The PDK used here is IHP SG13G2 with a modified .lib file: the timing, capacitance and power values were changed, while the .lef, .gds and wire RC files are unchanged. All results below are for the modified .lib, and differ from what the original PDK gives.

<file path="src/rtl/argmax_classifier.sv">
// Streaming argmax over Beats beats of Lanes scores; reports the winning class behind valid/ready.
// Optional ARGMAX_SCORE_EN adds an out_score port carrying the winning score.
module argmax_classifier #(
    parameter  int BitSize = 8,
    parameter  int Lanes   = 2,
    parameter  int Beats   = 4,
    parameter  int Signed  = 1,
    localparam int ClassW  = (Lanes * Beats > 1) ? $clog2(Lanes * Beats) : 1,
    localparam int BeatW   = (Beats > 1) ? $clog2(Beats) : 1,
    localparam int LaneW   = (Lanes > 1) ? $clog2(Lanes) : 1
) (
    input  logic                            clk,
    input  logic                            res_n,
    input  logic                            in_valid,
    input  logic [Lanes-1:0][BitSize-1:0]   in_data,
    input  logic                            in_done,
    input  logic                            out_ready,
    output logic                            out_valid,
    output logic [ClassW-1:0]               out_class,
    output logic                            out_err
`ifdef ARGMAX_SCORE_EN
    ,
    output logic [BitSize-1:0]              out_score
`endif
);

    logic [BeatW-1:0]   r_beat_cnt;
    logic [BitSize-1:0] r_run_max;
    logic [ClassW-1:0]  r_run_idx;
    logic               r_valid;
    logic [ClassW-1:0]  r_class;
    logic               r_err;

    logic [BitSize-1:0] w_best_val;
    logic [LaneW-1:0]   w_best_lane;
    logic [ClassW-1:0]  w_cand_idx;
    logic               w_take;
    logic [BitSize-1:0] w_win_val;
    logic [ClassW-1:0]  w_win_idx;
    logic               w_last;
    logic               w_commit;

    // Strict greater-than: ties always keep the earlier (lower) class index.
    function automatic logic gt(input logic [BitSize-1:0] a, input logic [BitSize-1:0] b);
        if (Signed != 0) return $signed(a) > $signed(b);
        else             return a > b;
    endfunction

    always_comb begin
        w_best_val  = in_data[0];
        w_best_lane = '0;
        for (int l = 1; l < Lanes; l++) begin
            if (gt(in_data[l], w_best_val)) begin
                w_best_val  = in_data[l];
                w_best_lane = LaneW'(l);
            end
        end
    end

    assign w_cand_idx = ClassW'(int'(r_beat_cnt) * Lanes + int'(w_best_lane));
    assign w_take     = (r_beat_cnt == '0) || gt(w_best_val, r_run_max);
    assign w_win_val  = w_take ? w_best_val : r_run_max;
    assign w_win_idx  = w_take ? w_cand_idx : r_run_idx;
    assign w_last     = (r_beat_cnt == BeatW'(Beats - 1));
    assign w_commit   = in_valid && w_last;

    always_ff @(posedge clk) begin
        if (!res_n) begin
            r_beat_cnt <= '0;
            r_run_max  <= '0;
            r_run_idx  <= '0;
            r_valid    <= 1'b0;
            r_class    <= '0;
            r_err      <= 1'b0;
        end else begin
            if (in_valid) begin
                r_run_max  <= w_win_val;
                r_run_idx  <= w_win_idx;
                r_beat_cnt <= w_last ? '0 : r_beat_cnt + 1'b1;
            end
            // A done marker in the middle of a frame drops the partial image.
            if (in_done) begin
                r_beat_cnt <= '0;
                if (r_beat_cnt != '0 && !w_commit) r_err <= 1'b1;
            end
            if (w_commit) begin
                r_valid <= 1'b1;
                r_class <= w_win_idx;
                if (r_valid && !out_ready) r_err <= 1'b1;
            end else if (r_valid && out_ready) begin
                r_valid <= 1'b0;
            end
        end
    end

    assign out_valid = r_valid;
    assign out_class = r_class;
    assign out_err   = r_err;

`ifdef ARGMAX_SCORE_EN
    logic [BitSize-1:0] r_score;

    always_ff @(posedge clk) begin
        if (!res_n)        r_score <= '0;
        else if (w_commit) r_score <= w_win_val;
    end

    assign out_score = r_score;
`endif

endmodule

</file>
<file path="config.mk">
export PLATFORM = ihp-sg13g2
export DESIGN_NAME = argmax_classifier
export DESIGN_NICKNAME = d
export VERILOG_FILES = /design/src/rtl/argmax_classifier.sv
export SDC_FILE = /design/constraint.sdc
export NUM_CORES = 1
export LEC_CHECK = 0
export ABC_AREA = 1
export BUFFER_PORTS_ARGS = -buffer_cell sg13g2_buf_1
export CAP_MARGIN = 10
export CORE_UTILIZATION = 45
export CTS_BUF_LIST = sg13g2_buf_8 sg13g2_buf_16
export CTS_CLUSTER_SIZE = 7
export DETAILED_ROUTE_END_ITERATION = 10
export GPL_TIMING_DRIVEN = 1
export LIB_FILES = /design/modified/sg13g2_stdcell_typ_1p20V_25C.lib
export MAX_ROUTING_LAYER = Metal4
export PLACE_DENSITY = 0.74
export SYNTH_ARGS = -nofsm -noshare
export SYNTH_HDL_FRONTEND = slang
export SYNTH_SLANG_ARGS = --single-unit
export TNS_END_PERCENT = 20
</file>
<file path="constraint.sdc">
create_clock -name clk -period 1.1 [get_ports clk]
set_clock_uncertainty 0.15 [all_clocks]
set_input_delay 0.055 -clock clk [delete_from_list [all_inputs] [get_ports clk]]
set_output_delay 0.055 -clock clk [all_outputs]
set_load 0.01 [all_outputs]
</file>
<file path="ihp-sg13g2_excerpts/config.mk">
# Excerpt of ihp-sg13g2/config.mk
# A value set with ?= is a default, which the design's own settings replace.
export DONT_USE_CELLS += \
sg13g2_lgcp_1 \
sg13g2_sighold \
sg13g2_slgcp_1 \
sg13g2_dfrbp_2
export CORE_MARGIN ?= 17.5
export PLACE_DENSITY ?= 0.65
export MIN_ROUTING_LAYER    ?= Metal2
export MAX_ROUTING_LAYER    ?= Metal5
</file>
<file path="ihp-sg13g2_excerpts/tech.lef">
# Excerpt of ihp-sg13g2/lef/sg13g2_tech.lef
LAYER Metal1
  TYPE ROUTING ;
  DIRECTION HORIZONTAL ;
  PITCH 0.42 ;
  WIDTH 0.16 ;
END Metal1
LAYER Metal2
  TYPE ROUTING ;
  DIRECTION VERTICAL ;
  PITCH 0.48 ;
  WIDTH 0.20 ;
END Metal2
LAYER Metal3
  TYPE ROUTING ;
  DIRECTION HORIZONTAL ;
  PITCH 0.42 ;
  WIDTH 0.20 ;
END Metal3
LAYER Metal4
  TYPE ROUTING ;
  DIRECTION VERTICAL ;
  PITCH 0.48 ;
  WIDTH 0.20 ;
END Metal4
LAYER Metal5
  TYPE ROUTING ;
  DIRECTION HORIZONTAL ;
  PITCH 0.42 ;
  WIDTH 0.20 ;
END Metal5
# Excerpt of ihp-sg13g2/lef/sg13g2_stdcell.lef
SITE CoreSite
  CLASS CORE ;
  SIZE 0.48 BY 3.78 ;
END CoreSite
</file>
<file path="ihp-sg13g2_excerpts/setRC.tcl">
# Excerpt of ihp-sg13g2/setRC.tcl
# Resistance in kohm and capacitance in pF, per um of wire. Final timing uses extracted values instead.
set_layer_rc -layer Metal2 -resistance 2.53519E-03 -capacitance 1.69121E-04
set_layer_rc -layer Metal3 -resistance 1.54329E-03 -capacitance 1.82832E-04
set_layer_rc -layer Metal4 -resistance 6.31424E-04 -capacitance 1.66454E-04
set_layer_rc -layer Metal5 -resistance 6.84051E-04 -capacitance 8.57431E-05
set_wire_rc -signal -resistance 2.07259E-03 -capacitance 1.73072E-04
set_wire_rc -clock -resistance 2.48603E-03 -capacitance 1.44812E-04
</file>
<file path="ihp-sg13g2_excerpts/modified/cells.lib">
/* Modified .lib (not the original IHP SG13G2 values) */
/* An excerpt, not the whole library; the values are the modified ones that the flow read. It holds,
   for a selection of cell families, the type with the most instances after synthesis (run 1). Some
   cells of the worst setup path after layout (run 1) are included. Delay tables are given for some
   arcs of that path, cut to the rows and columns near its slews and loads. Of an arc's conditions,
   only those that set its delay on the path are kept. The other tables are samples, cut to their
   first index points. Other cells, attributes and tables are omitted. */
/* /design/modified/sg13g2_stdcell_typ_1p20V_25C.lib (modified) */
library (sg13g2_stdcell_typ_1p20V_25C) {
  delay_model : table_lookup;
  capacitive_load_unit (1,pf);
  leakage_power_unit : "1pW";
  time_unit : "1ns";
  voltage_unit : "1V";
  input_threshold_pct_fall : 50;
  input_threshold_pct_rise : 50;
  nom_voltage : 1.2;
  output_threshold_pct_fall : 50;
  output_threshold_pct_rise : 50;
  slew_lower_threshold_pct_fall : 20;
  slew_lower_threshold_pct_rise : 20;
  slew_upper_threshold_pct_fall : 80;
  slew_upper_threshold_pct_rise : 80;
  power_lut_template (POWER_7x7ds1) {
    variable_1 : input_transition_time;
    variable_2 : total_output_net_capacitance;
  }
  lu_table_template (TIMING_DELAY_7x7ds1) {
    variable_1 : input_net_transition;
    variable_2 : total_output_net_capacitance;
  }
  power_lut_template (passive_POWER_7x1ds1) {
    variable_1 : input_transition_time;
  }
  cell (sg13g2_a21oi_1) {
    area : 9.072;
    cell_leakage_power : 51.5147;
    pin (Y) {
      direction : "output";
      function : "!((A1*A2)+B1)";
    }
    pin (A1) {
      direction : "input";
      capacitance : 0.00298378;
    }
    pin (A2) {
      direction : "input";
      capacitance : 0.003019;
    }
    pin (B1) {
      direction : "input";
      capacitance : 0.00284951;
    }
  }
  cell (sg13g2_a21oi_2) {
    area : 14.5152;
    pin (Y) {
      direction : "output";
      function : "!((A1*A2)+B1)";
      timing () {
        related_pin : "B1";
        timing_sense : negative_unate;
        timing_type : combinational;
        when : "(A1 * !A2)";
        cell_rise (TIMING_DELAY_7x7ds1) {
          index_1 ("0.0186, 0.0966");
          index_2 ("0.001, 0.0468");
          values ( \
            "0.0293454, 0.129355", \
            "0.0482196, 0.155077" \
          );
        }
      }
    }
    pin (A1) {
      direction : "input";
      capacitance : 0.00575491;
    }
    pin (A2) {
      direction : "input";
      capacitance : 0.00601948;
    }
    pin (B1) {
      direction : "input";
      capacitance : 0.00558371;
    }
  }
  cell (sg13g2_buf_8) {
    area : 23.5872;
    cell_leakage_power : 401.76;
    pin (X) {
      direction : "output";
      function : "A";
      timing () {
        related_pin : "A";
        timing_sense : positive_unate;
        timing_type : combinational;
        cell_fall (TIMING_DELAY_7x7ds1) {
          index_1 ("0.0966, 0.174, 0.3294");
          index_2 ("0.001, 0.1872, 0.312");
          values ( \
            "0.0931841, 0.155264, 0.188538", \
            "0.116191, 0.180284, 0.213572", \
            "0.149427, 0.218065, 0.251409" \
          );
        }
      }
    }
    pin (A) {
      direction : "input";
      capacitance : 0.0101933;
    }
  }
  cell (sg13g2_dfrbpq_1) {
    area : 48.9888;
    cell_leakage_power : 382.887;
    pin (Q) {
      direction : "output";
      function : "IQ";
      timing () {
        related_pin : "CLK";
        timing_sense : non_unate;
        timing_type : rising_edge;
        cell_rise (TIMING_DELAY_7x7ds1) {
          index_1 ("0.0186, 0.0966");
          index_2 ("0.001, 0.0234, 0.039");
          values ( \
            "0.115671, 0.163951, 0.196005", \
            "0.143473, 0.192179, 0.224319" \
          );
        }
      }
    }
    pin (CLK) {
      direction : "input";
      capacitance : 0.0026035;
      internal_power () {
        rise_power (passive_POWER_7x1ds1) {
          index_1 ("0.0186, 0.0966");
          values ( \
            "0.0110468, 0.0106605" \
          );
        }
      }
    }
    pin (D) {
      direction : "input";
      capacitance : 0.00133444;
    }
    pin (RESET_B) {
      direction : "input";
      capacitance : 0.00478146;
    }
    ff (IQ,IQN) {
      clear : "RESET_B'";
      clocked_on : "CLK";
      next_state : "D";
    }
  }
  cell (sg13g2_inv_1) {
    area : 5.4432;
    cell_leakage_power : 37.1719;
    pin (Y) {
      direction : "output";
      function : "!(A)";
      internal_power () {
        related_pin : "A";
        rise_power (POWER_7x7ds1) {
          index_1 ("0.0186, 0.0966");
          index_2 ("0.001, 0.0234, 0.039");
          values ( \
            "0.00118433, 0.00152297, 0.00151832", \
            "0.00118398, 0.00133446, 0.00139426" \
          );
        }
      }
    }
    pin (A) {
      direction : "input";
      capacitance : 0.00272408;
    }
  }
  cell (sg13g2_inv_2) {
    area : 7.2576;
    pin (Y) {
      direction : "output";
      function : "!(A)";
      timing () {
        related_pin : "A";
        timing_sense : negative_unate;
        timing_type : combinational;
        cell_rise (TIMING_DELAY_7x7ds1) {
          index_1 ("0.0186, 0.0966");
          index_2 ("0.001, 0.0468");
          values ( \
            "0.011802, 0.0556394", \
            "0.0222179, 0.0836326" \
          );
        }
      }
    }
    pin (A) {
      direction : "input";
      capacitance : 0.00539114;
    }
  }
  cell (sg13g2_nand2_1) {
    area : 7.2576;
    cell_leakage_power : 51.1847;
    pin (Y) {
      direction : "output";
      function : "!(A*B)";
      timing () {
        related_pin : "A";
        timing_sense : negative_unate;
        timing_type : combinational;
        cell_fall (TIMING_DELAY_7x7ds1) {
          index_1 ("0.0186, 0.0966");
          index_2 ("0.001, 0.0234");
          values ( \
            "0.0198985, 0.0819337", \
            "0.0349346, 0.109295" \
          );
        }
      }
      internal_power () {
        related_pin : "B";
        rise_power (POWER_7x7ds1) {
          index_1 ("0.0186, 0.0966");
          index_2 ("0.001, 0.0234, 0.039");
          values ( \
            "0.00151534, 0.00162995, 0.00161078", \
            "0.00139683, 0.0015242, 0.00152824" \
          );
        }
      }
    }
    pin (A) {
      direction : "input";
      capacitance : 0.00251076;
    }
    pin (B) {
      direction : "input";
      capacitance : 0.00259096;
    }
  }
  cell (sg13g2_nor2_1) {
    area : 7.2576;
    cell_leakage_power : 62.1926;
    pin (Y) {
      direction : "output";
      function : "!(A+B)";
      timing () {
        related_pin : "A";
        timing_sense : negative_unate;
        timing_type : combinational;
        cell_rise (TIMING_DELAY_7x7ds1) {
          index_1 ("0.0186, 0.0966");
          index_2 ("0.001, 0.0234");
          values ( \
            "0.0293635, 0.121042", \
            "0.0459274, 0.142828" \
          );
        }
      }
    }
    pin (A) {
      direction : "input";
      capacitance : 0.00374004;
    }
    pin (B) {
      direction : "input";
      capacitance : 0.00359044;
    }
  }
  cell (sg13g2_o21ai_1) {
    area : 9.072;
    cell_leakage_power : 56.988;
    pin (Y) {
      direction : "output";
      function : "!((A1+A2)*B1)";
      timing () {
        related_pin : "A1";
        timing_sense : negative_unate;
        timing_type : combinational;
        cell_rise (TIMING_DELAY_7x7ds1) {
          index_1 ("0.0186, 0.0966, 0.174");
          index_2 ("0.001, 0.0234");
          values ( \
            "0.062831, 0.210209", \
            "0.0896274, 0.24067", \
            "0.107051, 0.266739" \
          );
        }
      }
    }
    pin (A1) {
      direction : "input";
      capacitance : 0.00370871;
    }
    pin (A2) {
      direction : "input";
      capacitance : 0.00367466;
    }
    pin (B1) {
      direction : "input";
      capacitance : 0.00353059;
    }
  }
  cell (sg13g2_tiehi) {
    area : 7.2576;
    cell_leakage_power : 31.3557;
    pin (L_HI) {
      direction : "output";
      function : "1";
    }
  }
}
</file>
The following results are with the modified .lib, not the original.
---- Word level (Yosys, flattened, before mapping) ----
Cells that the tools add are included.
storage, ports and cells
  register bits after elaboration ......... 18
  word-level logic and storage cells ...... 34
operators by class
  add/subtract/negate cells ............... 2
  order comparisons ....................... 2
  equality and inequality tests ........... 1
  muxes and demuxes ....................... 10
  bitwise operators ....................... 1
  reduce and logical (&&, ||, !) cells .... 12
operators with widths
  kind                 number
  $gt 8x8->1           2
  $mux 8               1
  $mux 1               7
  $logic_and 1x1->1    4
  $reduce_bool 2->1    2
  $add 3x1->3          1
  $mux 3               1
  $add 2x1->2 const B  1
  $eq 2x2->1 const B   1
  $logic_not 1->1      2
  $logic_not 2->1      1
  $mux 2               1
  $reduce_and 2->1     1
  $reduce_or 2->1      1
  $logic_or 1x1->1     1
  $not 1->1            1

---- Longest topological paths before layout ----
Gate-level depths: netlist (run 1).
  depth in word-level cells ............... 8
  depth in mapped cells ................... 28
  mapped depth without buffers ............ 26

---- Least setup slack after synthesis (run 1) ----
No wires, ideal clock.
  path type ............................... input-to-reg
  start point ............................. input in_data[15] (netlist name)
  end point ............................... register r_run_max[5]
  library setup time ...................... 87 ps
  data arrival time ....................... 861 ps
  data required time ...................... 863 ps
  slack ................................... 2 ps
  stages on the path ...................... 22
  cell sequence ........................... inv_1 nand2b_1 nand2_1 nand2_1 a21oi_1 nand2_1 nand2_2 nand2_2 buf_8 nand2_1 nand3b_1 nor2b_2 nand2_2 nor2_2 nor2_2 nand2_2 nand2_2 nand2_2 buf_8 nand2_1 nand2_1 a21oi_2
on the way
  longest elaborated chain between the ends .. 5
RTL lines
  what                               RTL line  RTL
  start, declared                    15        input logic [Lanes-1:0][BitSize-1:0] in_data,
  $gt 8x8->1                         45        if (Signed != 0) return $signed(a) > $signed(b);
  $mux 8 (*)                         53        if (gt(in_data[l], w_best_val)) begin
  $gt 8x8->1                         45
  $logic_or 1x1->1                   61        assign w_take = (r_beat_cnt == '0) || gt(w_best_val, r_run_max);
  $reduce_and 2->1 (no source line)  -
  end signal, assigned               77        r_run_max <= w_win_val;
  end, declared                      28        logic [BitSize-1:0] r_run_max;
Mark *: on every way between the ends. The rest lies on a longest branch, timed or not.
A chain may end at the register's enable or synchronous reset.

---- Final worst setup path (run 1) ----
  start point ............................. input in_data[7] (netlist name)
  end point ............................... register r_run_max[6]
The elaborated chain is that of the path after synthesis.

---- The excerpt's cells in the synthesized netlist (run 1) ----
instances and area
  library cell                   number  area of all instances (µm²)
  nand2_1                        68      493.5
  inv_1                          36      196.0
  dfrbpq_1                       18      881.8
  a21oi_1                        9       81.6
  inv_2                          9       65.3
  nor2_1                         7       50.8
  buf_8                          3       70.8
  a21oi_2                        1       14.5
  o21ai_1                        1       9.1
  tiehi                          1       7.3
  types not in the excerpt (14)  80      827.4
  total                          233     2698.0

---- Worst setup path after layout (run 1), arc by arc ----
With extracted wires. A load is pins plus wire; the timer also models wire resistance, so a delay can differ from the table's value at that load.
start of the path
  path type ............................... input-to-reg
  input arrival ........................... 0.0550 ns
arcs
  library cell  pins      edges         input wire delay (ns)  slew at the input (ns)  fanout  load (pF)  cell delay (ns)
  buf_16        A -> X    fall -> fall  0.0003                 0.0005                  3       0.0115     0.0524
  nand2b_2      A_N -> Y  fall -> fall  0.0000                 0.0163                  2       0.0129     0.0726
  a21oi_2       A1 -> Y   fall -> rise  0.0001                 0.0341                  1       0.0066     0.0469
  nand4_1       D -> Y    rise -> fall  0.0001                 0.0393                  3       0.0135     0.1249
  buf_2         A -> X    fall -> fall  0.0001                 0.1169                  5       0.0166     0.1163
  nand3_1       A -> Y    fall -> rise  0.0002                 0.0371                  2       0.0097     0.0382
  nand2_2       B -> Y    rise -> fall  0.0001                 0.0393                  2       0.0108     0.0408
  nand2_2       A -> Y    fall -> rise  0.0001                 0.0290                  1       0.0060     0.0201
  nand2_2       A -> Y    rise -> fall  0.0000                 0.0197                  2       0.0147     0.0383
  inv_2         A -> Y    fall -> rise  0.0001                 0.0355                  2       0.0088     0.0221
  nand2_1       A -> Y    rise -> fall  0.0000                 0.0180                  1       0.0045     0.0295
  nand3_1       B -> Y    fall -> rise  0.0000                 0.0246                  1       0.0062     0.0308
  nand2_2       A -> Y    rise -> fall  0.0000                 0.0292                  1       0.0055     0.0269
  nand2_2       A -> Y    fall -> rise  0.0000                 0.0199                  1       0.0067     0.0192
  nand2_2       B -> Y    rise -> fall  0.0001                 0.0169                  2       0.0111     0.0362
  nand2_2       A -> Y    fall -> rise  0.0001                 0.0298                  3       0.0118     0.0260
  nand2_2       A -> Y    rise -> fall  0.0001                 0.0283                  4       0.0461     0.0868
  buf_8         A -> X    fall -> fall  0.0005                 0.1014                  4       0.0273     0.1034
  nand2_2       A -> Y    fall -> rise  0.0001                 0.0260                  1       0.0076     0.0212
  nand2_2       A -> Y    rise -> fall  0.0001                 0.0200                  1       0.0070     0.0272
  a21oi_2       B1 -> Y   fall -> rise  0.0001                 0.0304                  1       0.0032     0.0371
at the end point
  data arrival time ....................... 1.0742 ns
  data required time ...................... 0.9970 ns
  slack ................................... -0.0773 ns

The following results are with the modified .lib, not the original.
==> reports/results.ini, run 1 <==
[synth]
ys_types=24
synth_compound_area_share_pct=4.37
avgSynthCellArea_um2=11.6
yosys.area_share.simple_pct=49.6
synth_comb_area_leader=simple AND/OR/NAND/NOR gates
synthCells=233
synth_seq_area_share_pct=32.7
synthMuxAreaShare_pct=0
ys_warn_count=1
yosys.area_share.xor_xnor_pct=0
synth_flop_cell=dfrbpq_1
synth_seq_cells=18
syn-cell-area_um2=2700

[die]
taps=0
start_util_pct=46.5
rows=20
core_area_um2=5810
die_area_um2=12600
die_width_um=112
fp.dieH_um=112
io_pins=26

[routing]
wl_metal4_um=64
wl_per_cell_um=16.3
drt_first_pass_iters=4
vias=1613
metal3_length_um=2290
drtIter0Drc=75
via_per_inst=4.81
drc=0
finalWirelength_um=5450
drt-metal2-wl_um=3100
dr.max_layer_used=Metal4
drtAntennaViolNets=0

[critical_path]
crit_chain=buf_16 -> nand2b_2 -> a21oi_2 -> nand4_1 -> buf_2 -> nand3_1 -> nand2_2 -> nand2_2 -> nand2_2 -> inv_2 -> nand2_1 -> nand3_1 -> nand2_2 -> nand2_2 -> nand2_2 -> nand2_2 -> nand2_2 -> buf_8 -> nand2_2 -> nand2_2 -> a21oi_2
timing.rr.start=r_run_max[2]$_SDFFE_PN0P_
cp-end-kind=register
cp-start-kind=input port
slowest_stage=nand4_1
crit_family=simple AND/OR/NAND/NOR gates
path_buf_inv=4
crit_fanout=5
critical_path.startpoint=in_data[7]
required_ps=1000
critPathKind=input port to register
critPathArrivalTime_ps=1070
crit_top_cell=nand2_2
cpPeakStageDelay_ps=120

[grt]
grt_start_max_net_pins=9
first_global_vias=1745
grt_remaining_overflow=0
antenna_found_initial=0
grt_pass1_wl_um=8970
track_usage_pct=8.71

[job]
cap_violations=0

[finish]
seqCellArea_um2=882
fillers=310
multi_input_area_um2=1610
synthToLayoutAreaGrowth_pct=48.0
final_nets=356
drive_gt1_share_pct=37.3
antenna_cells=0

[timing]
period_share_pct=107
drv_fanout=0
hold-worst-slack_ps=32.7
clock.fmax_mhz=849
report.final.slew_viol_count=0
worst_pin_slew_ps=304
slew-limit-headroom_pct=87.9
rsz0062_at_grt=yes
hold_viol_final=0
fin_ws_ps=-77.3
finalSetupViolations=12
fin_crit_ps=1180

[power]
peakVddDrop_uv=11700
p_leak_nw=82.2
power.density_nw_per_um2=454
p_total_mw=1.81

[cts]
clockBufferDepth=2
cts_tree=done
clock-sinks=18
cts_root_buf=buf_8
clk_latency_ps=130
cts_htree_levels=2
cts.clk_slew.worst_paths_ps=20
cts_buffers=5

[status]
status=finished with violations
violations=negative setup slack

[hold_path]
min_path_type=input port to register
min_from=in_data[2]

[placed_design]
portBuffers=25
place_congestion=0.593
dp_hpwl_um=4070

-- cell usage after synthesis (2+ instances only) --
library cell	n	area, um2
nand2_1	68	494
nor2_2	4	43.5
nor4_1	2	21.8
inv_2	9	65.3
a21oi_1	9	81.6
inv_1	36	196
nand2b_1	4	36.3
nand3_1	26	236
dfrbpq_1	18	882
nand3b_1	4	50.8
nand4_1	3	32.7
nor2_1	7	50.8
buf_8	3	70.8
nand2_2	30	327
-- power by group --
group          internal [mW]  switching, mW  total (mW)
logic                  0.191          0.232       0.424
registers              0.928         0.0120       0.940
clock network          0.262          0.189       0.450
total                   1.38          0.433        1.81
-- state kept, by name, summed over array words and instances, names as in the netlist --
register / cells
r_run_max: 8
out_class: 3
r_run_idx: 3
r_beat_cnt: 2
out_err: 1
out_valid: 1
-- layout make-up --
cell class | count | share of cell area, %
Clock inverter | 2 | 0.273
Sequential cell | 18 | 22.1
Clock buffer | 5 | 2.95
Multi-Input combinational cell | 164 | 40.3
Tie cell | 18 | 3.27
Inverter | 45 | 7.00
Timing Repair Buffer | 83 | 24.1
-- cells by family after synthesis --
family	Yosys count
simple gates	152
buf+inv	50
compound gates	12
flops	18
other cells	1
-- through the flow --
stage	instances	cell area (um2)	TNS [ps]	setup WS (ps)	utilization (%)
finish	335	3990	-698	-77.3	68.8
global route	335	3990	-1990	-176	68.8
CTS	334	3750	-485	-49.7	64.5
detailed placement	315	3300	-2660	-209	56.9
global placement	315	3300	-2400	-185	56.9
floorplan	250	2820	0	2.22	-
-- worst min-delay path: cells and delay by family --
kind | cells | cell delay [ps]
buf+inv | 3 | 130
simple gates | 2 | 70
compound gates | 1 | 30
-- per-layer routing --
layer	vias up	GRT usage [%]
Metal1	911	-
Metal2	693	16.1
Metal3	9	9.71
Metal4	0	0
Metal5	-	-
-- layout by cell type (no fill, tap or decap) --
cell            n
inv_1          30
nand2b_1        3
a21o_1          1
nand3b_1        4
nor2b_1         1
buf_8          22
nand4_1         3
nor3_1          1
buf_16          1
buf_2           9
dlygate4sd3_1   3
a21oi_1         2
inv_4           1
nor2_2          7
dfrbpq_1       18
inv_2          16
nor4_1          2
nor2_1          4
tiehi          18
nand2_1        40
buf_1          53
a21oi_2         8
o21ai_1         1
nor2b_2         1
nand2b_2        2
nand3_1        26
nand2_2        58
-- what timing repair did --
item | CTS | global route
hold buffers | 3 | 0
setup buffers | 9 | 2
hold endpoints to repair | 7 | 0
pin swaps | 16 | 15
gates resized for setup | 44 | 36
endpoints found under the setup margin | 14 | 14
-- worst paths after layout --
kind                                                  end  slack [ps]  cells past startpoint
worst max-delay path            r_run_max[6]$_SDFFE_PN0P_         -80                     21
worst min-delay path            r_run_max[2]$_SDFFE_PN0P_          30                      6
worst max register to register  r_run_max[6]$_SDFFE_PN0P_         150                     14
worst min register to register  r_run_max[4]$_SDFFE_PN0P_          70                      2
No activity file was read; power rests on OpenSTA's default activity.
==> run 2: changes to the inputs <==
--- a/config.mk
+++ b/config.mk
@@ -12,9 +12,9 @@
 export CTS_BUF_LIST = sg13g2_buf_8 sg13g2_buf_16
 export CTS_CLUSTER_SIZE = 7
 export DETAILED_ROUTE_END_ITERATION = 10
+export GPL_ROUTABILITY_DRIVEN = 0
 export GPL_TIMING_DRIVEN = 1
 export LIB_FILES = /design/modified/sg13g2_stdcell_typ_1p20V_25C.lib
-export MAX_ROUTING_LAYER = Metal4
 export PLACE_DENSITY = 0.74
 export SYNTH_ARGS = -nofsm -noshare
 export SYNTH_HDL_FRONTEND = slang
The following results are with the modified .lib, not the original.
==> reports/results.ini, run 2 (synthesis gave the netlist of run 1 again) <==
[routing]
drt_first_pass_iters=4  ; unchanged
via_per_inst=4.87  ; +1.2%
drtIter0Drc=96  ; +28%
drtAntennaViolNets=0  ; unchanged
finalWirelength_um=5440  ; -0.17%
wl_per_cell_um=16.2  ; -0.17%
vias=1632  ; +1.2%
drc=0  ; unchanged

[status]
violations=negative setup slack
status=finished with violations

[critical_path]
rrSetupSlack_ps=150  ; about the same
crit_chain=buf_16 -> nand2b_2 -> a21oi_2 -> nand4_1 -> buf_2 -> nand3_1 -> nand2_2 -> nand2_2 -> nand2_2 -> inv_2 -> nand2_1 -> nand3_1 -> nand2_2 -> nand2_2 -> nand2_2 -> nand2_2 -> nand2_2 -> buf_8 -> nand2_2 -> nand2_2 -> a21oi_2
critPathArrivalTime_ps=1080  ; about the same
cp-start-kind=input port
cpPeakStageDelay_ps=130  ; about the same
crit_top_cell=nand2_2
r2r_cells=14  ; unchanged
r2r_end=r_run_max[6]$_SDFFE_PN0P_
slowest_stage=nand4_1
timing.rr.start=r_run_max[2]$_SDFFE_PN0P_
crit_fanout=5  ; unchanged
required_ps=1000  ; about the same
critPathKind=input port to register
cp-end-kind=register

[finish]
final_common_cell=nand2_2
regMostFlops=r_run_max
final_nets=356  ; unchanged
fillers=310  ; unchanged
layout.cells.most_common_list=nand2_2 (58), buf_1 (53), nand2_1 (40)
synthToLayoutAreaGrowth_pct=48.0  ; unchanged
finalInstanceArea_um2=3990  ; unchanged
antenna_cells=0  ; unchanged
drive_gt1_share_pct=37.3  ; unchanged
largest_reg_flops=8  ; unchanged
stdcell_count=335  ; unchanged

[timing]
finalSetupViolations=12  ; unchanged
clock.fmax_mhz=848  ; -0.14%
slew-limit-headroom_pct=88.0  ; +0.12 points
report.final.slew_viol_count=0  ; unchanged
fin_ws_ps=-78.9  ; -1.60 ps
rsz0062_at_grt=yes
fin_tns_setup_ps=-718  ; -19.5 ps
drv_fanout=0  ; unchanged
worst_pin_slew_ps=301  ; -2.93 ps
period_share_pct=107  ; +0.15 points
hold_viol_final=0  ; unchanged
fin_crit_ps=1180  ; +1.60 ps

[job]
cap_violations=0  ; unchanged

[placed_design]
dp_hpwl_um=4070  ; unchanged
dp_slack_ps=-209  ; unchanged
place_area_um2=3300  ; unchanged
portBuffers=25  ; unchanged
dp.cells=315  ; unchanged

[cts]
cts_buffers=5  ; unchanged
cts.clk_slew.worst_paths_ps=20  ; about the same
cts_htree_levels=2  ; unchanged
cts_root_buf=buf_8
cts_tree=done
clock-sinks=18  ; unchanged
clk_latency_ps=130  ; about the same
clockBufferDepth=2  ; unchanged

[grt]
grt_pass1_wl_um=8940  ; -0.32%
grt_remaining_overflow=0  ; unchanged
first_global_vias=1725  ; -1.1%
track_usage_pct=6.26  ; -2.5 points
antenna_found_initial=0  ; unchanged
grt_start_max_net_pins=9  ; unchanged

[hold_path]
hold_end=r_run_max[2]$_SDFFE_PN0P_
holdPathStages=6  ; unchanged
min_from=in_data[2]
min_path_type=input port to register

[die]
io_pins=26  ; unchanged
die_width_um=112  ; unchanged
taps=0  ; unchanged
fp.dieH_um=112  ; unchanged
start_util_pct=46.5  ; unchanged
core_area_um2=5810  ; unchanged
rows=20  ; unchanged
die_area_um2=12600  ; unchanged

[power]
power.density_nw_per_um2=454  ; -0.11%
p_total_mw=1.81  ; -0.11%
peakVddDrop_uv=11700  ; about the same
p_leak_nw=82.2  ; unchanged

==> run 2: worst max-delay path: cells and delay by family <==
| family | cells | cell delay (ps) |
|---|---|---|
| simple gates | 15 | 660 |
| compound gates | 2 | 90 |
| buf+inv | 4 | 290 |
==> run 2: metal layers <==
layer   vias up  part of all wire [%]  track usage, %  routed length (um)
Metal1      911                     -               -                   -
Metal2      707                    56            16.1                3050
Metal5        -                     0               0                   0
Metal4        0                   1.7               0                  90
Metal3       14                    42            9.74                2300
==> run 2: worst max path at each step <==
stage	startpoint	cells past startpoint	endpoint
detailed placement	in_data[4]	21	r_run_max[1]$_SDFFE_PN0P_
global route	in_data[9]	23	r_run_max[6]$_SDFFE_PN0P_
finish	in_data[7]	21	r_run_max[6]$_SDFFE_PN0P_
CTS	in_data[7]	25	r_run_idx[1]$_SDFFE_PN0P_
floorplan	in_data[15]	22	r_run_max[5]$_SDFFE_PN0P_
global placement	in_data[1]	26	r_run_max[1]$_SDFFE_PN0P_
==> run 2: timing repair <==
action | CTS | global route
setup buffers | 9 | 2
hold endpoints to repair | 7 | 0
gates resized for setup | 44 | 36
hold buffers | 3 | 0
pin swaps | 16 | 15
setup endpoints to repair | 14 | 14
==> run 2: cell type report <==
| class | count | area, um2 | share of cell area (%) |
|---|---|---|---|
| Clock buffer | 5 | 118 | 2.95 |
| Clock inverter | 2 | 10.9 | 0.273 |
| Inverter | 45 | 279 | 7.00 |
| Multi-Input combinational cell | 164 | 1610 | 40.3 |
| Sequential cell | 18 | 882 | 22.1 |
| Tie cell | 18 | 131 | 3.27 |
| Timing Repair Buffer | 83 | 962 | 24.1 |
==> run 2: stage by stage <==
stage               hold WS, ps  util [%]
global route               35.6      68.8
CTS                        37.5      64.5
global placement           41.1      56.9
floorplan                 -53.0         -
finish                     34.0      68.8
detailed placement         42.6      56.9
==> run 2: power breakdown <==
group | switching, mW | total, mW | internal (mW)
logic | 0.232 | 0.423 | 0.191
clock network | 0.187 | 0.449 | 0.262
registers | 0.0121 | 0.940 | 0.928
